The PDK used here is ASAP7 with modified .lib files: the timing, capacitance and power values were changed, while the .lef, .gds and wire RC files are unchanged. All results below are for the modified .lib, and differ from what the original PDK gives.

**config.mk**
```make
export PLATFORM = asap7
export DESIGN_NAME = processor_8085_multi
export DESIGN_NICKNAME = d
export VERILOG_FILES = /design/src/rtl/processor_8085_multi.sv
export SDC_FILE = /design/constraint.sdc
export NUM_CORES = 1
export LEC_CHECK = 0
export BC_NLDM_LIB_FILES = /design/modified/asap7sc7p5t_AO_RVT_FF_nldm_211120.lib /design/modified/asap7sc7p5t_INVBUF_RVT_FF_nldm_220122.lib /design/modified/asap7sc7p5t_OA_RVT_FF_nldm_211120.lib /design/modified/asap7sc7p5t_SIMPLE_RVT_FF_nldm_211120.lib /design/modified/asap7sc7p5t_SEQ_RVT_FF_nldm_220123.lib
export BUFFER_PORTS_ARGS = -buffer_cell BUFx3_ASAP7_75t_R
export CAP_MARGIN = 30
export CORE_MARGIN = 3
export CORE_UTILIZATION = 40
export CORNER = BC
export CTS_CLUSTER_SIZE = 20
export DETAILED_ROUTE_END_ITERATION = 16
export PLACE_DENSITY_LB_ADDON = 0.08
export SYNTH_ARGS = -nofsm -noshare
export SYNTH_HDL_FRONTEND = slang
export SYNTH_SLANG_ARGS = --single-unit
export TNS_END_PERCENT = 30
```
**constraint.sdc**
```tcl
# times in ps, capacitances in fF
create_clock -name clk -period 1005 [get_ports clk]
set_input_delay 100.5 -clock clk [delete_from_list [all_inputs] [get_ports clk]]
set_output_delay 100.5 -clock clk [all_outputs]
set_load 3 [all_outputs]
```
**src/rtl/processor_8085_multi.sv**
```systemverilog
// Multi-cycle 8085-style accumulator core with a register file, cy/z flags and a single
// req/ack memory bus shared by instruction fetch, operand fetch and data access.
module processor_8085_multi #(
  parameter int DATA_W = 8,
  parameter int ADDR_W = 8,
  parameter int REG_N  = 7
) (
  input  logic              clk,
  input  logic              rst_n,
  output logic              mem_req,
  output logic              mem_we,
  output logic [ADDR_W-1:0] mem_addr,
  output logic [DATA_W-1:0] mem_wdata,
  input  logic [DATA_W-1:0] mem_rdata,
  input  logic              mem_ack,
  output logic [DATA_W-1:0] acc,
  output logic              cy,
  output logic              z,
  output logic [ADDR_W-1:0] pc_out,
  output logic              halted,
  output logic              instr_done
);

  typedef enum logic [2:0] {
    S_FETCH = 3'd0,
    S_OPER  = 3'd1,
    S_MEM   = 3'd2,
    S_EXEC  = 3'd3,
    S_HALT  = 3'd4
  } state_t;

  localparam logic [3:0] OP_MOVA = 4'h1;
  localparam logic [3:0] OP_MOVR = 4'h2;
  localparam logic [3:0] OP_ADD  = 4'h3;
  localparam logic [3:0] OP_SUB  = 4'h4;
  localparam logic [3:0] OP_ANA  = 4'h5;
  localparam logic [3:0] OP_XRA  = 4'h6;
  localparam logic [3:0] OP_MVI  = 4'h7;
  localparam logic [3:0] OP_LDA  = 4'h8;
  localparam logic [3:0] OP_STA  = 4'h9;
  localparam logic [3:0] OP_JMP  = 4'hA;
  localparam logic [3:0] OP_JZ   = 4'hB;
  localparam logic [3:0] OP_JC   = 4'hC;
  localparam logic [3:0] OP_HLT  = 4'hF;
  localparam logic [3:0] REG_LIM = 4'(REG_N);

  state_t              r_state, w_state_nxt;
  logic [ADDR_W-1:0]   r_pc, w_pc_nxt;
  logic [DATA_W-1:0]   r_acc, w_acc_nxt;
  logic                r_cy, w_cy_nxt;
  logic                r_z, w_z_nxt;
  logic [3:0]          r_op, w_op_nxt;
  logic [2:0]          r_idx, w_idx_nxt;
  logic [DATA_W-1:0]   r_opr, w_opr_nxt;
  logic                r_req, w_req_nxt;
  logic                r_we, w_we_nxt;
  logic [ADDR_W-1:0]   r_addr, w_addr_nxt;
  logic [DATA_W-1:0]   r_wdata, w_wdata_nxt;
  logic                r_halted;
  logic                r_done, w_done_nxt;
  logic                w_reg_we;
  logic [DATA_W-1:0]   r_regs [0:7];

  logic                w_ack;
  logic                w_rd_ok;
  logic [DATA_W-1:0]   w_rval;
  logic [DATA_W:0]     w_sum;
  logic [DATA_W-1:0]   w_diff;
  logic [DATA_W-1:0]   w_and;
  logic [DATA_W-1:0]   w_xor;
  logic [3:0]          w_fetch_op;
  logic                w_two_word;
  logic [ADDR_W-1:0]   w_pc_inc;

  // Indices at or beyond REG_N behave as a hardwired zero register
  assign w_ack      = r_req & mem_ack;
  assign w_rd_ok    = ({1'b0, r_idx} < REG_LIM);
  assign w_rval     = w_rd_ok ? r_regs[r_idx] : {DATA_W{1'b0}};
  assign w_sum      = {1'b0, r_acc} + {1'b0, w_rval};
  assign w_diff     = r_acc - w_rval;
  assign w_and      = r_acc & w_rval;
  assign w_xor      = r_acc ^ w_rval;
  assign w_fetch_op = mem_rdata[7:4];
  assign w_two_word = (w_fetch_op >= OP_MVI) && (w_fetch_op <= OP_JC);
  assign w_pc_inc   = r_pc + ADDR_W'(1);

  // Next-state, datapath and next bus-request decode
  always_comb begin
    w_state_nxt = r_state;
    w_pc_nxt    = r_pc;
    w_acc_nxt   = r_acc;
    w_cy_nxt    = r_cy;
    w_z_nxt     = r_z;
    w_op_nxt    = r_op;
    w_idx_nxt   = r_idx;
    w_opr_nxt   = r_opr;
    w_req_nxt   = r_req;
    w_we_nxt    = r_we;
    w_addr_nxt  = r_addr;
    w_wdata_nxt = r_wdata;
    w_done_nxt  = 1'b0;
    w_reg_we    = 1'b0;
    case (r_state)
      S_FETCH: begin
        if (!r_req) begin
          w_req_nxt  = 1'b1;
          w_we_nxt   = 1'b0;
          w_addr_nxt = r_pc;
        end else if (w_ack) begin
          w_op_nxt  = w_fetch_op;
          w_idx_nxt = mem_rdata[2:0];
          w_pc_nxt  = w_pc_inc;
          if (w_two_word) begin
            w_state_nxt = S_OPER;
            w_addr_nxt  = w_pc_inc;
          end else begin
            w_state_nxt = S_EXEC;
            w_req_nxt   = 1'b0;
          end
        end else begin
          w_req_nxt = 1'b1;
        end
      end
      S_OPER: begin
        if (w_ack) begin
          w_opr_nxt = mem_rdata;
          w_pc_nxt  = w_pc_inc;
          if ((r_op == OP_LDA) || (r_op == OP_STA)) begin
            w_state_nxt = S_MEM;
            w_addr_nxt  = mem_rdata[ADDR_W-1:0];
            w_we_nxt    = (r_op == OP_STA);
            w_wdata_nxt = r_acc;
          end else begin
            w_state_nxt = S_EXEC;
            w_req_nxt   = 1'b0;
          end
        end else begin
          w_req_nxt = 1'b1;
        end
      end
      S_MEM: begin
        if (w_ack) begin
          if (r_op == OP_LDA) begin
            w_acc_nxt = mem_rdata;
          end else begin
            w_acc_nxt = r_acc;
          end
          w_state_nxt = S_FETCH;
          w_done_nxt  = 1'b1;
          w_req_nxt   = 1'b1;
          w_we_nxt    = 1'b0;
          w_addr_nxt  = r_pc;
        end else begin
          w_req_nxt = 1'b1;
        end
      end
      S_EXEC: begin
        w_done_nxt = 1'b1;
        case (r_op)
          OP_MOVA: w_acc_nxt = w_rval;
          OP_MOVR: w_reg_we  = w_rd_ok;
          OP_ADD: begin
            w_acc_nxt = w_sum[DATA_W-1:0];
            w_cy_nxt  = w_sum[DATA_W];
            w_z_nxt   = (w_sum[DATA_W-1:0] == {DATA_W{1'b0}});
          end
          OP_SUB: begin
            w_acc_nxt = w_diff;
            w_cy_nxt  = (r_acc < w_rval);
            w_z_nxt   = (w_diff == {DATA_W{1'b0}});
          end
          OP_ANA: begin
            w_acc_nxt = w_and;
            w_cy_nxt  = 1'b0;
            w_z_nxt   = (w_and == {DATA_W{1'b0}});
          end
          OP_XRA: begin
            w_acc_nxt = w_xor;
            w_cy_nxt  = 1'b0;
            w_z_nxt   = (w_xor == {DATA_W{1'b0}});
          end
          OP_MVI:  w_acc_nxt = r_opr;
          OP_JMP:  w_pc_nxt  = r_opr[ADDR_W-1:0];
          OP_JZ:   w_pc_nxt  = r_z ? r_opr[ADDR_W-1:0] : r_pc;
          OP_JC:   w_pc_nxt  = r_cy ? r_opr[ADDR_W-1:0] : r_pc;
          default: w_pc_nxt  = r_pc;
        endcase
        // Launch the next fetch in the retiring edge so a 1-word op costs two cycles
        if (r_op == OP_HLT) begin
          w_state_nxt = S_HALT;
          w_req_nxt   = 1'b0;
        end else begin
          w_state_nxt = S_FETCH;
          w_req_nxt   = 1'b1;
          w_we_nxt    = 1'b0;
          w_addr_nxt  = w_pc_nxt;
        end
      end
      S_HALT: begin
        w_state_nxt = S_HALT;
        w_req_nxt   = 1'b0;
      end
      default: begin
        w_state_nxt = S_FETCH;
        w_req_nxt   = 1'b0;
      end
    endcase
  end

  // State, architectural registers and registered bus outputs
  always_ff @(posedge clk) begin
    if (!rst_n) begin
      r_state  <= S_FETCH;
      r_pc     <= {ADDR_W{1'b0}};
      r_acc    <= {DATA_W{1'b0}};
      r_cy     <= 1'b0;
      r_z      <= 1'b0;
      r_op     <= 4'h0;
      r_idx    <= 3'd0;
      r_opr    <= {DATA_W{1'b0}};
      r_req    <= 1'b0;
      r_we     <= 1'b0;
      r_addr   <= {ADDR_W{1'b0}};
      r_wdata  <= {DATA_W{1'b0}};
      r_halted <= 1'b0;
      r_done   <= 1'b0;
      for (int i = 0; i < 8; i++) begin
        r_regs[i] <= {DATA_W{1'b0}};
      end
    end else begin
      r_state  <= w_state_nxt;
      r_pc     <= w_pc_nxt;
      r_acc    <= w_acc_nxt;
      r_cy     <= w_cy_nxt;
      r_z      <= w_z_nxt;
      r_op     <= w_op_nxt;
      r_idx    <= w_idx_nxt;
      r_opr    <= w_opr_nxt;
      r_req    <= w_req_nxt;
      r_we     <= w_we_nxt;
      r_addr   <= w_addr_nxt;
      r_wdata  <= w_wdata_nxt;
      r_halted <= (w_state_nxt == S_HALT);
      r_done   <= w_done_nxt;
      if (w_reg_we) begin
        r_regs[r_idx] <= r_acc;
      end
    end
  end

  assign mem_req    = r_req;
  assign mem_we     = r_we;
  assign mem_addr   = r_addr;
  assign mem_wdata  = r_wdata;
  assign acc        = r_acc;
  assign cy         = r_cy;
  assign z          = r_z;
  assign pc_out     = r_pc;
  assign halted     = r_halted;
  assign instr_done = r_done;

endmodule

```
**asap7_excerpts/config.mk**
```make
# Some lines of asap7/config.mk
# The design's config.mk overrides what is set with ?=.
export DONT_USE_CELLS          = *x1p*_ASAP7* *xp*_ASAP7*
export DONT_USE_CELLS          += SDF* ICG*
export IO_PLACER_H             ?= M4
export IO_PLACER_V             ?= M5
export MIN_ROUTING_LAYER       ?= M2
export MIN_CLK_ROUTING_LAYER   ?= M4
export MAX_ROUTING_LAYER       ?= M7
```
**asap7_excerpts/tech.lef**
```lef
# Some lines of asap7/lef/asap7_tech_1x_201209.lef
LAYER M1
  TYPE ROUTING ;
  DIRECTION VERTICAL ;
  PITCH 0.036 ;
  WIDTH 0.018 ;
END M1
LAYER M2
  TYPE ROUTING ;
  DIRECTION HORIZONTAL ;
  WIDTH 0.018 ;
  PITCH 0.045 0.036 ;
END M2
LAYER M3
  TYPE ROUTING ;
  DIRECTION VERTICAL ;
  PITCH 0.036 ;
  WIDTH 0.018 ;
END M3
LAYER M4
  TYPE ROUTING ;
  DIRECTION HORIZONTAL ;
  PITCH 0.048 ;
  WIDTH 0.024 ;
END M4
LAYER M5
  TYPE ROUTING ;
  DIRECTION VERTICAL ;
  PITCH 0.048 ;
  WIDTH 0.024 ;
END M5
LAYER M6
  TYPE ROUTING ;
  DIRECTION HORIZONTAL ;
  PITCH 0.064 ;
  WIDTH 0.032 ;
END M6
LAYER M7
  TYPE ROUTING ;
  DIRECTION VERTICAL ;
  PITCH 0.064 ;
  WIDTH 0.032 ;
  TYPE ROUTING ;
  DIRECTION VERTICAL ;
END M7
# Some lines of asap7/lef/asap7sc7p5t_28_R_1x_220121a.lef
SITE asap7sc7p5t
  CLASS CORE ;
  SIZE 0.054 BY 0.270 ;
END asap7sc7p5t
```
**asap7_excerpts/setRC.tcl**
```tcl
# Some lines of asap7/setRC.tcl
# Resistance in kohm and capacitance in fF, per um of wire. Final timing uses extracted values instead.
set_layer_rc -layer M2 -resistance 4.62311E-02 -capacitance 1.84542E-01
set_layer_rc -layer M3 -resistance 3.63251E-02 -capacitance 1.53955E-01
set_layer_rc -layer M4 -resistance 2.03083E-02 -capacitance 1.89434E-01
set_layer_rc -layer M5 -resistance 1.93005E-02 -capacitance 1.71593E-01
set_layer_rc -layer M6 -resistance 1.18619E-02 -capacitance 1.76146E-01
set_layer_rc -layer M7 -resistance 1.25311E-02 -capacitance 1.47030E-01
set_wire_rc -signal -resistance 3.23151E-02 -capacitance 1.73323E-01
set_wire_rc -clock -resistance 5.13971E-02 -capacitance 1.44549E-01
```
**asap7_excerpts/modified/cells.lib**
```liberty
/* Modified .lib (not the original ASAP7 values) */
/* An excerpt, not the whole library; the values are the modified ones that the flow read. It holds,
   for a selection of cell families, the type with the most instances after synthesis of the first
   run. It also covers part of the worst setup path after layout of the first run. Some of that
   path's arcs have their delay table, with only the index points near the path's slews and loads.
   Of an arc's conditions, only those that set its delay on the path are kept. Further tables are
   examples, with their first few index points only. All files have the units and conditions of the
   first. Everything else is left out. */
/* /design/modified/asap7sc7p5t_AO_RVT_FF_nldm_211120.lib (modified) */
library (asap7sc7p5t_AO_RVT_FF_nldm_211120) {
  delay_model : table_lookup;
  capacitive_load_unit (1,ff);
  leakage_power_unit : "1pW";
  time_unit : "1ps";
  voltage_unit : "1V";
  nom_voltage : 0.77;
  lu_table_template (delay_template_7x7_x1) {
    variable_1 : input_net_transition;
    variable_2 : total_output_net_capacitance;
  }
  power_lut_template (power_template_7x7_x1) {
    variable_1 : input_transition_time;
    variable_2 : total_output_net_capacitance;
  }
  cell (AO21x1_ASAP7_75t_R) {
    area : 0.08748;
    leakage_power () {
      value : 53.3098;
    }
    pin (Y) {
      direction : output;
      function : "(A1 * A2) + (B)";
      internal_power () {
        related_pin : "B";
        when : "(!A1 * !A2)";
        rise_power (power_template_7x7_x1) {
          index_1 ("5, 10");
          index_2 ("0.72, 1.44");
          values ( \
            "0.145739, 0.152595", \
            "0.138741, 0.144383" \
          );
        }
      }
    }
    pin (A1) {
      direction : input;
      capacitance : 0.626208;
      rise_capacitance : 0.626208;
      fall_capacitance : 0.617713;
    }
    pin (A2) {
      direction : input;
      capacitance : 0.640515;
      rise_capacitance : 0.640515;
      fall_capacitance : 0.640341;
    }
    pin (B) {
      direction : input;
      capacitance : 0.640808;
      rise_capacitance : 0.633086;
      fall_capacitance : 0.640808;
    }
  }
  cell (AOI221x1_ASAP7_75t_R) {
    area : 0.20412;
    pin (Y) {
      direction : output;
      function : "(!A1 * !B1 * !C) + (!A1 * !B2 * !C) + (!A2 * !B1 * !C) + (!A2 * !B2 * !C)";
      timing () {
        related_pin : "B1";
        timing_sense : negative_unate;
        timing_type : combinational;
        when : "(A1 * !A2 * B2 * !C)";
        cell_rise (delay_template_7x7_x1) {
          index_1 ("5, 10, 20, 40");
          index_2 ("0.72, 1.44");
          values ( \
            "8.0104, 10.3581", \
            "8.97817, 11.3576", \
            "10.5297, 13.2169", \
            "12.7026, 15.9052" \
          );
        }
      }
    }
    pin (A1) {
      direction : input;
      capacitance : 0.98542;
      rise_capacitance : 0.968188;
      fall_capacitance : 0.98542;
    }
    pin (A2) {
      direction : input;
      capacitance : 0.939006;
      rise_capacitance : 0.928926;
      fall_capacitance : 0.939006;
    }
    pin (B1) {
      direction : input;
      capacitance : 0.987839;
      rise_capacitance : 0.972094;
      fall_capacitance : 0.987839;
    }
    pin (B2) {
      direction : input;
      capacitance : 0.94657;
      rise_capacitance : 0.937227;
      fall_capacitance : 0.94657;
    }
    pin (C) {
      direction : input;
      capacitance : 0.962874;
      rise_capacitance : 0.962874;
      fall_capacitance : 0.961688;
    }
  }
}
/* /design/modified/asap7sc7p5t_INVBUF_RVT_FF_nldm_220122.lib (modified) */
library (asap7sc7p5t_INVBUF_RVT_FF_nldm_211120) {
  lu_table_template (delay_template_7x7_x1) {
    variable_1 : input_net_transition;
    variable_2 : total_output_net_capacitance;
  }
  cell (BUFx2_ASAP7_75t_R) {
    area : 0.0729;
    leakage_power () {
      value : 34.7914;
    }
    pin (Y) {
      direction : output;
      function : "A";
      timing () {
        related_pin : "A";
        timing_sense : positive_unate;
        timing_type : combinational;
        cell_rise (delay_template_7x7_x1) {
          index_1 ("5, 10, 20");
          index_2 ("1.44, 2.88");
          values ( \
            "11.678, 13.7827", \
            "13.0813, 15.1805", \
            "15.568, 17.6542" \
          );
        }
      }
    }
    pin (A) {
      direction : input;
      capacitance : 0.796318;
      rise_capacitance : 0.796318;
      fall_capacitance : 0.795854;
    }
  }
  cell (INVx1_ASAP7_75t_R) {
    area : 0.04374;
    leakage_power () {
      value : 11.4157;
    }
    pin (Y) {
      direction : output;
      function : "!A";
      timing () {
        related_pin : "A";
        timing_sense : negative_unate;
        timing_type : combinational;
        cell_rise (delay_template_7x7_x1) {
          index_1 ("5, 10, 20");
          index_2 ("0.72, 1.44");
          values ( \
            "6.17767, 8.52665", \
            "7.93568, 10.5269", \
            "10.4236, 13.8655" \
          );
        }
      }
    }
    pin (A) {
      direction : input;
      capacitance : 0.957202;
      rise_capacitance : 0.957149;
      fall_capacitance : 0.957202;
    }
  }
}
/* /design/modified/asap7sc7p5t_OA_RVT_FF_nldm_211120.lib (modified) */
library (asap7sc7p5t_OA_RVT_FF_nldm_211120) {
  lu_table_template (delay_template_7x7_x1) {
    variable_1 : input_net_transition;
    variable_2 : total_output_net_capacitance;
  }
  power_lut_template (power_template_7x7_x1) {
    variable_1 : input_transition_time;
    variable_2 : total_output_net_capacitance;
  }
  cell (OA211x2_ASAP7_75t_R) {
    area : 0.11664;
    leakage_power () {
      value : 54.935;
    }
    pin (Y) {
      direction : output;
      function : "(A1 * B * C) + (A2 * B * C)";
      timing () {
        related_pin : "A2";
        timing_sense : positive_unate;
        timing_type : combinational;
        cell_fall (delay_template_7x7_x1) {
          index_1 ("160, 320");
          index_2 ("1.44, 2.88, 5.76");
          values ( \
            "78.7379, 83.5117, 91.0496", \
            "105.504, 110.787, 119.033" \
          );
        }
      }
      internal_power () {
        related_pin : "C";
        when : "(!A1 * A2 * B)";
        rise_power (power_template_7x7_x1) {
          index_1 ("5, 10");
          index_2 ("1.44, 2.88, 5.76");
          values ( \
            "0.418437, 0.429376, 0.446212", \
            "0.414556, 0.425125, 0.442107" \
          );
        }
      }
    }
    pin (A1) {
      direction : input;
      capacitance : 0.616929;
      rise_capacitance : 0.611768;
      fall_capacitance : 0.616929;
    }
    pin (A2) {
      direction : input;
      capacitance : 0.650278;
      rise_capacitance : 0.649876;
      fall_capacitance : 0.650278;
    }
    pin (B) {
      direction : input;
      capacitance : 0.498199;
      rise_capacitance : 0.498199;
      fall_capacitance : 0.490532;
    }
    pin (C) {
      direction : input;
      capacitance : 0.509878;
      rise_capacitance : 0.509878;
      fall_capacitance : 0.500622;
    }
  }
}
/* /design/modified/asap7sc7p5t_SIMPLE_RVT_FF_nldm_211120.lib (modified) */
library (asap7sc7p5t_SIMPLE_RVT_FF_nldm_250407) {
  lu_table_template (delay_template_7x7) {
    variable_1 : input_net_transition;
    variable_2 : total_output_net_capacitance;
  }
  cell (AND3x1_ASAP7_75t_R) {
    area : 0.08748;
    cell_leakage_power : 25.1481;
    leakage_power () {
      value : 25.1481;
    }
    pin (Y) {
      direction : output;
      function : "(A * B * C)";
      timing () {
        related_pin : "A";
        timing_sense : positive_unate;
        timing_type : combinational;
        cell_rise (delay_template_7x7) {
          index_1 ("5, 10, 20");
          index_2 ("0.72, 1.44");
          values ( \
            "16.1947, 18.8268", \
            "17.4858, 20.1032", \
            "20.0451, 22.6762" \
          );
        }
      }
    }
    pin (A) {
      direction : input;
      capacitance : 0.855852;
      rise_capacitance : 0.854673;
      fall_capacitance : 0.855852;
    }
    pin (B) {
      direction : input;
      capacitance : 0.802306;
      rise_capacitance : 0.802306;
      fall_capacitance : 0.787672;
    }
    pin (C) {
      direction : input;
      capacitance : 0.845496;
      rise_capacitance : 0.845496;
      fall_capacitance : 0.829856;
    }
  }
  cell (FAx1_ASAP7_75t_R) {
    area : 0.20412;
    pin (CON) {
      direction : output;
      function : "(!A * !B) + (!A * !CI) + (!B * !CI)";
      timing () {
        related_pin : "CI";
        timing_sense : negative_unate;
        timing_type : combinational;
        when : "(A * !B)";
        cell_fall (delay_template_7x7) {
          index_1 ("10, 20, 40");
          index_2 ("5.76, 11.52");
          values ( \
            "33.9265, 57.8144", \
            "37.0468, 60.9785", \
            "43.3298, 67.2672" \
          );
        }
      }
    }
    pin (SN) {
      direction : output;
      function : "(A * B * !CI) + (A * !B * CI) + (!A * B * CI) + (!A * !B * !CI)";
    }
    pin (A) {
      direction : input;
      capacitance : 2.4928;
      rise_capacitance : 2.4928;
      fall_capacitance : 2.49051;
    }
    pin (B) {
      direction : input;
      capacitance : 2.73522;
      rise_capacitance : 2.73123;
      fall_capacitance : 2.73522;
    }
    pin (CI) {
      direction : input;
      capacitance : 2.01457;
      rise_capacitance : 2.01183;
      fall_capacitance : 2.01457;
    }
  }
  cell (MAJx2_ASAP7_75t_R) {
    area : 0.13122;
    cell_leakage_power : 80.7536;
    leakage_power () {
      value : 80.7536;
    }
    pin (Y) {
      direction : output;
      function : "(A * B) + (A * C) + (B * C)";
    }
    pin (A) {
      direction : input;
      capacitance : 0.805309;
      rise_capacitance : 0.805309;
      fall_capacitance : 0.804935;
    }
    pin (B) {
      direction : input;
      capacitance : 1.52585;
      rise_capacitance : 1.51237;
      fall_capacitance : 1.52585;
    }
    pin (C) {
      direction : input;
      capacitance : 1.31401;
      rise_capacitance : 1.3109;
      fall_capacitance : 1.31401;
    }
  }
  cell (NAND2x1_ASAP7_75t_R) {
    area : 0.08748;
    cell_leakage_power : 34.3207;
    leakage_power () {
      value : 34.3207;
    }
    pin (Y) {
      direction : output;
      function : "(!A) + (!B)";
      timing () {
        related_pin : "B";
        timing_sense : negative_unate;
        timing_type : combinational;
        cell_rise (delay_template_7x7) {
          index_1 ("20, 40, 80");
          index_2 ("2.88, 5.76");
          values ( \
            "18.128, 26.2693", \
            "23.9388, 33.4808", \
            "32.2184, 44.8493" \
          );
        }
      }
    }
    pin (A) {
      direction : input;
      capacitance : 1.64005;
      rise_capacitance : 1.64005;
      fall_capacitance : 1.58887;
    }
    pin (B) {
      direction : input;
      capacitance : 1.64244;
      rise_capacitance : 1.63999;
      fall_capacitance : 1.64244;
    }
  }
  cell (NOR2x1_ASAP7_75t_R) {
    area : 0.08748;
    cell_leakage_power : 24.7714;
    leakage_power () {
      value : 24.7714;
    }
    pin (Y) {
      direction : output;
      function : "(!A * !B)";
      timing () {
        related_pin : "A";
        timing_sense : negative_unate;
        timing_type : combinational;
        cell_rise (delay_template_7x7) {
          index_1 ("5, 10, 20");
          index_2 ("0.72, 1.44");
          values ( \
            "9.47291, 12.1103", \
            "11.1745, 13.896", \
            "13.3666, 16.6115" \
          );
        }
      }
    }
    pin (A) {
      direction : input;
      capacitance : 1.51432;
      rise_capacitance : 1.46332;
      fall_capacitance : 1.51432;
    }
    pin (B) {
      direction : input;
      capacitance : 1.53482;
      rise_capacitance : 1.53482;
      fall_capacitance : 1.5321;
    }
  }
  cell (OR2x2_ASAP7_75t_R) {
    area : 0.08748;
    pin (Y) {
      direction : output;
      function : "(A) + (B)";
      timing () {
        related_pin : "B";
        timing_sense : positive_unate;
        timing_type : combinational;
        cell_rise (delay_template_7x7) {
          index_1 ("20, 40");
          index_2 ("2.88, 5.76");
          values ( \
            "20.1622, 24.3099", \
            "24.0893, 28.3038" \
          );
        }
      }
    }
    pin (A) {
      direction : input;
      capacitance : 0.643013;
      rise_capacitance : 0.628892;
      fall_capacitance : 0.643013;
    }
    pin (B) {
      direction : input;
      capacitance : 0.640687;
      rise_capacitance : 0.640687;
      fall_capacitance : 0.640048;
    }
  }
  cell (OR3x1_ASAP7_75t_R) {
    area : 0.08748;
    cell_leakage_power : 42.2279;
    leakage_power () {
      value : 42.2279;
    }
    pin (Y) {
      direction : output;
      function : "(A) + (B) + (C)";
    }
    pin (A) {
      direction : input;
      capacitance : 0.732138;
      rise_capacitance : 0.732138;
      fall_capacitance : 0.730763;
    }
    pin (B) {
      direction : input;
      capacitance : 0.686769;
      rise_capacitance : 0.673635;
      fall_capacitance : 0.686769;
    }
    pin (C) {
      direction : input;
      capacitance : 0.72382;
      rise_capacitance : 0.709143;
      fall_capacitance : 0.72382;
    }
  }
  cell (XNOR2x2_ASAP7_75t_R) {
    area : 0.16038;
    cell_leakage_power : 104.968;
    leakage_power () {
      value : 104.968;
    }
    pin (Y) {
      direction : output;
      function : "(A * B) + (!A * !B)";
      timing () {
        related_pin : "A";
        timing_sense : negative_unate;
        timing_type : combinational;
        when : "!B";
        cell_fall (delay_template_7x7) {
          index_1 ("20, 40");
          index_2 ("1.44, 2.88");
          values ( \
            "27.3864, 29.8748", \
            "30.5304, 33.0192" \
          );
        }
      }
    }
    pin (A) {
      direction : input;
      capacitance : 1.09306;
      rise_capacitance : 1.08659;
      fall_capacitance : 1.09306;
    }
    pin (B) {
      direction : input;
      capacitance : 1.02448;
      rise_capacitance : 1.02448;
      fall_capacitance : 0.927399;
    }
  }
}
/* /design/modified/asap7sc7p5t_SEQ_RVT_FF_nldm_220123.lib (modified) */
library (asap7sc7p5t_SEQ_RVT_FF_nldm_220123) {
  lu_table_template (delay_template_7x7) {
    variable_1 : input_net_transition;
    variable_2 : total_output_net_capacitance;
  }
  power_lut_template (passive_power_template_7x1) {
    variable_1 : input_transition_time;
  }
  cell (DFFHQNx1_ASAP7_75t_R) {
    area : 0.2916;
    leakage_power () {
      value : 64.8001;
    }
    pin (QN) {
      direction : output;
      function : "IQN";
    }
    pin (CLK) {
      direction : input;
      capacitance : 0.788235;
      rise_capacitance : 0.781348;
      fall_capacitance : 0.788235;
      internal_power () {
        when : "(!D * !QN)";
        fall_power (passive_power_template_7x1) {
          index_1 ("5, 10, 20");
          values ( \
            "1.27009, 1.25984, 1.25072" \
          );
        }
      }
    }
    pin (D) {
      direction : input;
      capacitance : 0.938238;
      rise_capacitance : 0.938238;
      fall_capacitance : 0.935077;
    }
    ff (IQN,IQNN) {
      clocked_on : "CLK";
      next_state : "!D";
    }
  }
  cell (DFFHQNx2_ASAP7_75t_R) {
    area : 0.30618;
    pin (QN) {
      direction : output;
      function : "IQN";
      timing () {
        related_pin : "CLK";
        timing_sense : non_unate;
        timing_type : rising_edge;
        cell_fall (delay_template_7x7) {
          index_1 ("5, 10, 20");
          index_2 ("11.52, 23.04, 46.08, 92.16");
          values ( \
            "84.4298, 106.543, 146.054, 221.747", \
            "86.5924, 108.737, 148.187, 223.887", \
            "90.4191, 112.564, 152.016, 227.716" \
          );
        }
      }
    }
    pin (CLK) {
      direction : input;
      capacitance : 0.788158;
      rise_capacitance : 0.781297;
      fall_capacitance : 0.788158;
    }
    pin (D) {
      direction : input;
      capacitance : 0.938545;
      rise_capacitance : 0.938545;
      fall_capacitance : 0.935342;
    }
    ff (IQN,IQNN) {
      clocked_on : "CLK";
      next_state : "!D";
    }
  }
}
```
Results with the modified .lib:
# --- The excerpt's cells in the synthesized netlist of the first run ---
synth_cells_by_type:
  columns: ["cell_type", "n", "total_area_um2"]
  rows:
  - ["DFFHQNx1", 114, 33.242]
  - ["INVx1", 98, 4.287]
  - ["AO21x1", 76, 6.648]
  - ["AND3x1", 73, 6.386]
  - ["OA211x2", 71, 8.281]
  - ["NAND2x1", 68, 5.949]
  - ["OR3x1", 61, 5.336]
  - ["BUFx2", 50, 3.645]
  - ["NOR2x1", 19, 1.662]
  - ["XNOR2x2", 11, 1.764]
  - ["OR2x2", 11, 0.962]
  - ["MAJx2", 9, 1.181]
  - ["AOI221x1", 5, 1.021]
  - ["FAx1", 2, 0.408]
  - ["types not in the excerpt (35)", 205, 24.728]
  - ["total", 873, 105.501]

# --- Worst setup path after layout of the first run, arc by arc ---
# With extracted wires. A load is pins plus wire; the timer also models wire resistance, so a delay can differ from the table's value at that load.
layout_path_start:
  path_type: "flip-flop to flip-flop"
  launch_clock_arrival_ps: 64.2
layout_arcs:
  columns: ["cell_type", "arc", "edge_in_out", "wire_delay_in_ps", "input_slew_ps", "fanout", "output_load_fF", "cell_delay_ps", "t_out_ps"]
  rows:
  - ["DFFHQNx2", "CLK to QN", "rise to fall", 0.0, 13.1, 38, 44.30, 138.4, 202.5]
  - ["OA211x2", "A2 to Y", "fall to fall", 12.2, 191.2, 1, 0.76, 81.6, 296.4]
  - ["OA222x2", "C1 to Y", "fall to fall", 0.1, 20.1, 3, 3.95, 47.0, 343.5]
  - ["NAND2x1", "B to Y", "fall to rise", 0.7, 25.4, 3, 2.96, 19.8, 363.9]
  - ["OR2x2", "B to Y", "rise to rise", 0.2, 37.2, 2, 3.41, 24.2, 388.3]
  - ["FAx1", "CI to CON", "rise to fall", 0.3, 16.3, 5, 6.44, 38.3, 426.9]
  - ["OAI21x1", "A1 to Y", "fall to rise", 1.0, 86.5, 1, 0.70, 30.3, 458.3]
  - ["AO21x1", "A1 to Y", "rise to rise", 0.1, 36.2, 3, 3.81, 21.0, 479.3]
  - ["XNOR2x2", "A to Y", "rise to fall", 0.3, 22.4, 1, 0.89, 26.8, 506.5]
  - ["OR5x1", "D to Y", "fall to fall", 0.1, 7.5, 1, 1.10, 33.1, 539.6]
  - ["OR5x1", "C to Y", "fall to fall", 0.2, 13.9, 1, 1.09, 33.0, 572.8]
  - ["AOI221x1", "B1 to Y", "fall to rise", 0.1, 13.3, 1, 1.00, 10.4, 583.3]
layout_path_end:
  arrival_time_ps: 583.4
  required_ps: 1048.7
  slack_ps: 465.3

Results with the modified .lib:
==> out/summary.txt, run 1 <==
All-Layer GR Usage -> 6.85%
M3 WL -> 1310 um
Longest Clk Path Bufs -> 2
largest net degree at the start of global routing -> 51
Comb power frac -> 23.1%
synth cell count leaders -> 114 x DFFHQNx1, 98 x INVx1, 76 x AO21x1
Worst Tran Pin Value -> 217 ps
Clock Skew -> 6.85 ps
CTS Hold Bufs -> 0
Nets -> 896
first-pass GRT wire length -> 4350 um
WL M2 -> 1280 um
min Tclk post-route -> 540 ps
M4 WL -> 317 um
Setup CP Type -> flip-flop to flip-flop
max_cap viols -> 0
ANT nets after route -> 0
Hold Crit Class -> primary input to flip-flop
post-CTS resize count -> 0
share of cells above drive strength 1 -> 30.1%
Syn Inst Count -> 873
Root Driver -> BUFx4
Pins Over Slew Limit -> 0
worst skew pair latency -> 67 ps
Core Rows -> 59
startpoint types -> flip-flop
DR pass1 iterations -> 4
final WL -> 2960 um
Critical Path Sink Type -> flip-flop
most frequent cell after synthesis -> DFFHQNx1
post-synthesis sequential area ratio -> 31.5%
Worst Hold Depth -> 3
diode count -> 0
Final Wtd Congestion -> 0.568
post-DP HPWL -> 2150 um
leading area contributor after synthesis -> DFFHQNx1
Seq cells post-synth -> 114
Syn Nets -> 886
cell types occupying the most area after synthesis -> DFFHQNx1 32%, OA211x2 7.8%, AO21x1 6.3%
r2r worst-path depth -> 11
Die Wd -> 22.2 um
Slew HR -> 32.1%
Hold EP -> acc[5]
Area Growth Syn to Fin -> 8.22%
IO Pins -> 49
CTS Buf Count -> 17
VDD IR-drop max -> 0.00233 V
worst reg2reg path endpoint -> z
Cell Int Power -> 528 uW
setup_tns -> 0 ps
required time of the critical path -> 1049 ps
Core Footprint -> 258 um2
clock group share of total power -> 33.3%
Finished Core Util -> 44.2%
residual DRC count -> 0
Avg Inst Size Synth -> 0.121 um2
max layer used -> M5
critical path arrival -> 583 ps
Net Sw Frac -> 29.5%
Initial Util -> 40.9%
Sequential Power Share -> 43.6%
Reg clk slew, reported paths -> 14 ps
1st-iter DRT viols -> 288
min-delay src -> mem_rdata[5]
Adder-Cell Fraction of Synth Area -> 1.51%
status -> complete, no violations
post-synth cell types -> 49
RSZ-0062 raised after global routing -> no
Netlist Area Pre-Place -> 106 um2
xor/xnor cell area share of the yosys netlist -> 2.61%
clock tree sinks -> 114
top cell type's share of synthesized area -> 31.5%
H-tree depth -> 4
Final Setup Violations -> 0
R2R Setup Slk -> 465 ps
Port Buffers -> 48
net load switching power -> 221 uW
wire length per cell -> 2.92 um
CTS tree -> built
total congestion overflow -> 0
Final Hold Viols -> 0
number of global-route vias before repair -> 7,215
detailed-route via count -> 8,599
die area -> 495 um2
Synth Warn # -> 1
Simple-Gate Fraction of Synth Area -> 25.0%
CP Max Fanout -> 38
Die Y-Extent -> 22.2 um
Compound-Gate Fraction of Synth Area -> 30.2%
Vias per Instance -> 8.48
Power Density -> 6560 nW/um2
max frequency -> 1850 MHz
part of the cycle the worst path needs -> 53.7%
largest family of logic cells by synthesized area -> compound AO/OA/AOI/OAI gates
Post-CTS Setup Inserts -> 0
static leakage -> 0.0383 uW
Top FF cell, synth -> DFFHQNx1
Async S/R FF share, synth -> 0%
-- state kept, by name, indices dropped and copies added (netlist names), named ones only --
register	count
r_regs	56
mem_req	1
z	1
mem_addr	8
mem_we	1
r_opr	8
mem_wdata	8
r_op	4
acc	8
r_state	3
instr_done	1
cy	1
r_idx	3
pc_out	8
-- cell type report --
class / count / area (um2)
Tap cell: 118 / 3.44
Sequential cell: 114 / 33.3
Clock buffer: 18 / 3.48
Fill cell: 1326 / 144
Inverter: 101 / 4.52
Timing Repair Buffer: 52 / 5.07
Clock inverter: 14 / 1.78
Multi-Input combinational cell: 597 / 62.6
-- per-stage QoR --
step | instance area [um2] | hold WS, ps | power, uW | setup WS, ps | instances
3_3_place_gp | 108 | 55.9 | 508 | 482 | 979
2_1_floorplan | 106 | 53.2 | 490 | 589 | 873
6_report | 114 | 52.1 | 749 | 465 | 1014
4_1_cts | 114 | 50.7 | 750 | 474 | 1013
3_5_place_dp | 109 | 56.1 | 509 | 479 | 981
5_1_grt | 114 | 50.4 | 762 | 456 | 1014
-- cell usage in the layout, fill, tap and decap left out, drive strengths merged --
cell,instances
AO211,2
CKINVDC,1
AOI21,10
OAI21,39
XNOR2,13
FA,2
AO22,6
AND3,74
AND5,1
OR2,11
OA33,4
MAJ,9
OR3,62
AO222,1
OA222,3
AO31,4
OA211,71
BUF,70
AOI221,5
NAND2,69
XOR2,4
AND4,13
OAI22,1
AOI211,2
OR4,10
AO33,1
INV,114
NOR2,20
AO221,17
AO32,4
OR5,5
AO21,76
NOR3,1
AND2,26
DFFHQN,114
OA21,31
-- cells by family (layout without fill, tap and decap cells) --
group	count (synthesis)	count (layout)
simple gates	292	292
xor+xnor	17	17
fa+ha+maj	11	11
buf+inv	162	185
compound gates	277	277
flops	114	114
-- power groups by stage --
stage	Combinational, uW	Sequential (uW)	Clock, uW
final	173	327	249
after floorplan	160	330	0
after global routing	179	327	256
after detailed placement	172	337	0
after global placement	171	337	0
after CTS	173	327	250
-- how the worst max path moves through the flow --
stage               startpoint     end  slack (ps)  cells past startpoint
CTS                  flip-flop       z         474                     11
global placement     flip-flop  acc[6]         482                     13
detailed placement   flip-flop  acc[6]         479                     13
global route         flip-flop       z         456                     11
finish               flip-flop       z         465                     11
floorplan            flip-flop       z         589                     13
-- worst max-delay path, cell delays in order, from the launching register on --
cell	delay, ps
DFFHQNx2	138
OA211x2	82
OA222x2	47
NAND2x1	20
OR2x2	24
FAx1	38
OAI21x1	30
AO21x1	21
XNOR2x2	27
OR5x1	33
OR5x1	33
AOI221x1	10
-- metal layers --
layer | vias up | global-route usage, %
M7 | - | 0
M6 | 0 | 0
M5 | 0 | 1.29
M4 | 47 | 2.25
M3 | 628 | 12.1
M2 | 4792 | 17.6
M1 | 3132 | -
Power figures use the tool's default switching activity.
==> run 2, diff against run 1 <==
clock period = 525 ps   (was 1005 ps; I/O delays follow)
Results with the modified .lib:
==> out/summary.txt, run 2 (synthesis results as in run 1) <==
status -> complete, no violations (unchanged)
DP Worst Slack -> 68.1 ps (was 479 ps)
residual DRC count -> 0 (unchanged)
RSZ-0062 raised after global routing -> no (unchanged)
Bufs and invs on worst path -> 2 (was 0)
Nets -> 908 (was 896)
Core Footprint -> 258 um2 (unchanged)
ANT nets after route -> 0 (unchanged)
Final Hold Viols -> 0 (unchanged)
Comb power frac -> 23.7% (was 23.1%)
setup ws final -> 58.7 ps (was 465 ps)
IO Pins -> 49 (unchanged)
final WL -> 2960 um (about the same)
Area Growth Syn to Fin -> 9.45% (was 8.22%)
startpoint types -> flip-flop (unchanged)
max frequency -> 2140 MHz (was 1850 MHz)
CP max-delay cell -> DFFHQNx1 (was DFFHQNx2)
Vias per Instance -> 8.44 (was 8.48)
Pins Over Slew Limit -> 0 (unchanged)
Die Wd -> 22.2 um (unchanged)
Net Sw Frac -> 29.6% (was 29.5%)
CTS tree -> built (unchanged)
max_cap viols -> 0 (unchanged)
Root Driver -> BUFx4 (unchanged)
share of cells above drive strength 1 -> 31.1% (was 30.1%)
DR pass1 iterations -> 4 (unchanged)
CTS Hold Bufs -> 0 (unchanged)
All-Layer GR Usage -> 6.88% (was 6.85%)
die area -> 495 um2 (unchanged)
Port Buffers -> 48 (unchanged)
CP Max Fanout -> 9 (was 38)
post-CTS resize count -> 0 (unchanged)
R2R Setup Slk -> 59 ps (was 465 ps)
Sequential Power Share -> 43.1% (was 43.6%)
1st-iter DRT viols -> 266 (was 288)
CP dominant cell by count -> OR5x1 (unchanged)
Finished Core Util -> 44.7% (was 44.2%)
Power Density -> 12,400 nW/um2 (was 6560 nW/um2)
Clock Skew -> 11.4 ps (was 6.85 ps)
most frequent cells in the layout -> 113 x DFFHQNx1, 98 x INVx1, 76 x AO21x1, 73 x AND3x1, 71 x OA211x2 (unchanged)
wire length per cell -> 2.89 um (was 2.92 um)
Largest Register -> r_regs (unchanged)
most common cell after layout, fill and taps aside -> DFFHQNx1 (unchanged)
Setup CP Type -> flip-flop to flip-flop (unchanged)
Slew HR -> 51.5% (was 32.1%)
Reg clk slew, reported paths -> 14 ps (about the same)
largest net degree at the start of global routing -> 51 (unchanged)
Worst path top cell family by delay -> simple AND/OR/NAND/NOR gates (was compound AO/OA/AOI/OAI gates)
VDD IR-drop max -> 0.00453 V (was 0.00233 V)
first-pass GRT wire length -> 4360 um (was 4350 um)
Critical Path Sink Type -> flip-flop (unchanged)
diode count -> 0 (unchanged)
Final Setup Violations -> 0 (unchanged)
hold_ws -> 6.01 ps (was 52.1 ps)
PnR Total Power -> 1430 uW (was 749 uW)
crit path cell chain -> INVx1 > BUFx3 > AND3x1 > OA33x2 > NAND2x2 > FAx1 > OAI21x1 > AO21x1 > XNOR2x2 > OR5x1 > OR5x1 > AOI221x1 (was OA211x2 > OA222x2 > NAND2x1 > OR2x2 > FAx1 > OAI21x1 > AO21x1 > XNOR2x2 > OR5x1 > OR5x1 > AOI221x1)
Initial Util -> 40.9% (unchanged)
Cell Int Power -> 1010 uW (was 528 uW)
total congestion overflow -> 0 (unchanged)
clock tree sinks -> 114 (unchanged)
net load switching power -> 425 uW (was 221 uW)
Max stage delay on crit path -> 77 ps (was 138 ps)
H-tree depth -> 4 (unchanged)
critical path arrival -> 509 ps (was 583 ps)
Final Wtd Congestion -> 0.569 (was 0.568)
post-DP HPWL -> 2180 um (was 2150 um)
Longest Clk Path Bufs -> 2 (unchanged)
setup_tns -> 0 ps (unchanged)
detailed-route via count -> 8,656 (was 8,599)
worst skew pair latency -> 70 ps (was 67 ps)
Worst Tran Pin Value -> 155 ps (was 217 ps)
part of the cycle the worst path needs -> 88.8% (was 53.7%)
min Tclk post-route -> 466 ps (was 540 ps)
static leakage -> 0.0388 uW (was 0.0383 uW)
Hold Crit Class -> primary input to flip-flop (unchanged)
required time of the critical path -> 568 ps (was 1049 ps)
Core Rows -> 59 (unchanged)
Die Y-Extent -> 22.2 um (unchanged)
Post-CTS Setup Inserts -> 0 (unchanged)
max FFs per register -> 56 (unchanged)
clock group share of total power -> 33.2% (was 33.3%)
CTS Buf Count -> 17 (unchanged)
number of global-route vias before repair -> 7,315 (was 7,215)
-- run 2: cell types whose count changed in the layout (fill, tap and decap cells not counted) --
| cell | delta |
|---|---|
| INVx6 | -3 |
| INVx3 | +1 |
| BUFx10 | -1 |
| INVx8 | -1 |
| CKINVDCx6p67 | +2 |
| BUFx3 | +13 |
| BUFx4f | -1 |
| INVx5 | +2 |
-- run 2: path summary, 6_finish.rpt --
| path | from | to | cells after the start |
|---|---|---|---|
| worst max-delay path | flip-flop | z | 12 |
| worst min-delay path | mem_rdata[5] | acc[5] | 3 |
| worst max register to register | flip-flop | z | 12 |
| worst min register to register | z | z | 1 |
-- run 2: worst min-delay path: cells and delay by family --
family / cells / cell delay [ps]
AOI/OAI and AO/OA: 2 / 18
buffers and inverters: 1 / 13
-- run 2: area by class of cell --
cell class	instances	area, um2
Tap cell	118	3.44
Inverter	101	4.52
Clock inverter	15	2.26
Timing Repair Buffer	64	6.01
Sequential cell	114	33.3
Fill cell	1337	143
Multi-Input combinational cell	597	62.6
Clock buffer	17	3.37
-- run 2: power groups by stage --
stage	clock network, uW	registers (uW)	logic (uW)
2_1_floorplan	0	632	306
3_3_place_gp	0	637	337
3_5_place_dp	0	637	338
4_1_cts	479	618	339
5_1_grt	490	618	350
6_report	476	618	340
-- run 2: routing by layer --
metal | vias up | wire length (um) | GRT usage (%)
M1 | 3158 | - | -
M2 | 4859 | 1290 | 17.5
M3 | 590 | 1350 | 12.7
M4 | 49 | 274 | 1.74
M5 | 0 | 53 | 1.39
M6 | 0 | 0 | 0
M7 | - | 0 | 0
-- run 2: through the flow --
stage	cells	instance area, um2
floorplan	873	106
global placement	993	109
detailed placement	994	110
CTS	1026	115
global route	1026	115
finish	1026	115
==> run 3, diff against run 2 <==
ABC_AREA = 1   (was default)
SKIP_CTS_REPAIR_TIMING = 1   (was default)
Results with the modified .lib:
==> out/summary.txt, run 3 <==
Syn Nets -> 852 (was 886)
number of global-route vias before repair -> 7,193 (was 7,315)
Sequential Power Share -> 41.7% (was 43.1%)
PnR Total Power -> 1530 uW (was 1430 uW)
Power Density -> 13,500 nW/um2 (was 12,400 nW/um2)
share of cells above drive strength 1 -> 25.0% (was 31.1%)
r2r worst-path depth -> 13 (was 12)
Worst path top cell family by delay -> simple AND/OR/NAND/NOR gates (unchanged)
net load switching power -> 488 uW (was 425 uW)
R2R Setup Slk -> 106 ps (was 59 ps)
die area -> 486 um2 (was 495 um2)
Root Driver -> BUFx4 (unchanged)
Final Setup Violations -> 0 (unchanged)
Largest Register -> r_regs (unchanged)
Final Hold Viols -> 0 (unchanged)
most frequent cell after synthesis -> INVx1 (was DFFHQNx1)
post-synthesis sequential area ratio -> 32.3% (was 31.5%)
All-Layer GR Usage -> 6.77% (was 6.88%)
CTS tree -> built (unchanged)
total congestion overflow -> 0 (unchanged)
Critical Path Sink Type -> flip-flop (unchanged)
clock tree sinks -> 114 (unchanged)
leading area contributor after synthesis -> DFFHQNx1 (unchanged)
Max stage delay on crit path -> 98 ps (was 77 ps)
CTS Buf Count -> 17 (unchanged)
Pins Over Slew Limit -> 0 (unchanged)
Final Wtd Congestion -> 0.597 (was 0.569)
setup_tns -> 0 ps (unchanged)
Async S/R FF share, synth -> 0% (unchanged)
required time of the critical path -> 578 ps (was 568 ps)
Worst Tran Pin Value -> 144 ps (was 155 ps)
ANT nets after route -> 0 (unchanged)
Die Wd -> 22.0 um (was 22.2 um)
Core Rows -> 58 (was 59)
wire length per cell -> 2.74 um (was 2.89 um)
Syn Inst Count -> 839 (was 873)
Avg Inst Size Synth -> 0.123 um2 (was 0.121 um2)
Die Y-Extent -> 22.0 um (was 22.2 um)
residual DRC count -> 0 (unchanged)
critical path arrival -> 472 ps (was 509 ps)
worst skew pair latency -> 68 ps (was 70 ps)
worst reg2reg path endpoint -> z (unchanged)
Core Footprint -> 250 um2 (was 258 um2)
CP Max Fanout -> 15 (was 9)
post-synth cell types -> 43 (was 49)
Port Buffers -> 48 (unchanged)
top cell type's share of synthesized area -> 32.3% (was 31.5%)
most common cell after layout, fill and taps aside -> INVx1 (was DFFHQNx1)
CP endpoint -> z (unchanged)
Longest Clk Path Bufs -> 2 (unchanged)
Nets -> 888 (was 908)
Initial Util -> 41.1% (was 40.9%)
RSZ-0062 raised after global routing -> no (unchanged)
VDD IR-drop max -> 0.00411 V (was 0.00453 V)
Setup CP Type -> flip-flop to flip-flop (unchanged)
IO Pins -> 49 (unchanged)
Netlist Area Pre-Place -> 103 um2 (was 106 um2)
clock group share of total power -> 32.2% (was 33.2%)
part of the cycle the worst path needs -> 79.9% (was 88.8%)
Hold Crit Class -> primary input to flip-flop (unchanged)
Cell Int Power -> 1040 uW (was 1010 uW)
first-pass GRT wire length -> 4160 um (was 4360 um)
Clock Skew -> 7.74 ps (was 11.4 ps)
max_cap viols -> 0 (unchanged)
1st-iter DRT viols -> 229 (was 266)
Slew HR -> 54.9% (was 51.5%)
Reg clk slew, reported paths -> 14 ps (about the same)
CP max-delay cell -> DFFHQNx1 (unchanged)
DR pass1 iterations -> 4 (unchanged)
Comb power frac -> 26.1% (was 23.7%)
largest net degree at the start of global routing -> 32 (was 51)
max frequency -> 2380 MHz (was 2140 MHz)
H-tree depth -> 4 (unchanged)
static leakage -> 0.0363 uW (was 0.0388 uW)
diode count -> 0 (unchanged)
min Tclk post-route -> 419 ps (was 466 ps)
CP Depth -> 13 (was 12)
cell types occupying the most area after synthesis -> DFFHQNx1 32%, AO21x1 9.3%, AOI21x1 7.6% (was DFFHQNx1 32%, OA211x2 7.8%, AO21x1 6.3%)
Area Growth Syn to Fin -> 9.89% (was 9.45%)
Seq cells post-synth -> 114 (unchanged)
Synth Warn # -> 1 (unchanged)
most frequent cells in the layout -> 139 x INVx1, 114 x DFFHQNx1, 110 x AO21x1, 67 x AOI21x1, 57 x AO22x1 (was 113 x DFFHQNx1, 98 x INVx1, 76 x AO21x1, 73 x AND3x1, 71 x OA211x2)
Bufs and invs on worst path -> 3 (was 2)
Net Sw Frac -> 31.9% (was 29.6%)
status -> complete, no violations (unchanged)
synth cell count leaders -> 139 x INVx1, 114 x DFFHQNx1, 110 x AO21x1 (was 114 x DFFHQNx1, 98 x INVx1, 76 x AO21x1)
post-DP HPWL -> 2040 um (was 2180 um)
max FFs per register -> 56 (unchanged)
Finished Core Util -> 45.2% (was 44.7%)
crit path cell chain -> INVx3 > AND2x4 > AOI21x1 > NAND2x1 > AND3x1 > INVx1 > FAx1 > INVx1 > AND3x1 > NAND2x1 > AOI211x1 > NAND3x1 > AOI21x1 (was INVx1 > BUFx3 > AND3x1 > OA33x2 > NAND2x2 > FAx1 > OAI21x1 > AO21x1 > XNOR2x2 > OR5x1 > OR5x1 > AOI221x1)
Top FF cell, synth -> DFFHQNx1 (unchanged)
final WL -> 2760 um (was 2960 um)
detailed-route via count -> 7,933 (was 8,656)
Vias per Instance -> 7.90 (was 8.44)
startpoint types -> flip-flop (unchanged)
run 3: cell type report:
cell class              instances  area [um2]
multi-input cells             539        59.7
well taps                     116        3.38
flip-flops and latches        114        33.2
clock buffers                  17        3.37
repair buffers                 52        4.53
clock inverters                15        1.98
inverters                     151        6.91
fillers                      1320         137
run 3: routing by layer:
layer / track usage (%) / up-vias / routed length, um
M1: - / 2982 / -
M2: 16.2 / 4397 / 1150
M3: 12.8 / 493 / 1250
M4: 2.59 / 61 / 291
M5: 1.31 / 0 / 66
M6: 0 / 0 / 0
M7: 0 / - / 0
run 3: tightest hold or removal path: stages:
cell and delay (ps):
BUFx3 13, AOI21x1 7, AOI221x1 10
run 3: how the worst min path moves through the flow:
stage	startpoint	endpoint	slack, ps	depth (start not counted)
after CTS	mem_rdata[5]	acc[5]	-2	3
after global routing	mem_rdata[2]	acc[2]	2	3
after floorplan	mem_rdata[5]	acc[5]	52	2
after detailed placement	mem_addr[2]	mem_addr[2]	55	1
final	mem_rdata[2]	acc[2]	4	3
after global placement	cy	cy	55	2
run 3: through the flow:
stage	hold slack (ps)	setup WS [ps]	std cells	instance area, um2
4_1_cts	-1.66	112	1003	113
6_report	4.39	106	1004	113
2_1_floorplan	51.7	180	839	103
5_1_grt	2.39	92.0	1004	113
3_3_place_gp	55.1	119	971	108
3_5_place_dp	55.2	111	971	108
run 3: cell families (layout without fill, tap and decap cells):
logic type      Yosys count  after routing  synth area share (%)
compound gates          344            344                  38.5
flops                   114            114                  32.3
xor+xnor                 21             21                  3.27
buf+inv                 186            235                  9.72
simple gates            170            170                  15.6
fa+ha+maj                 4              4                 0.651
run 3: power groups by stage:
stage	registers, uW	clock network [uW]	logic [uW]
final	638	493	399
after global routing	639	509	411
after CTS	639	496	398
after detailed placement	658	0	398
after global placement	658	0	396
after floorplan	651	0	355
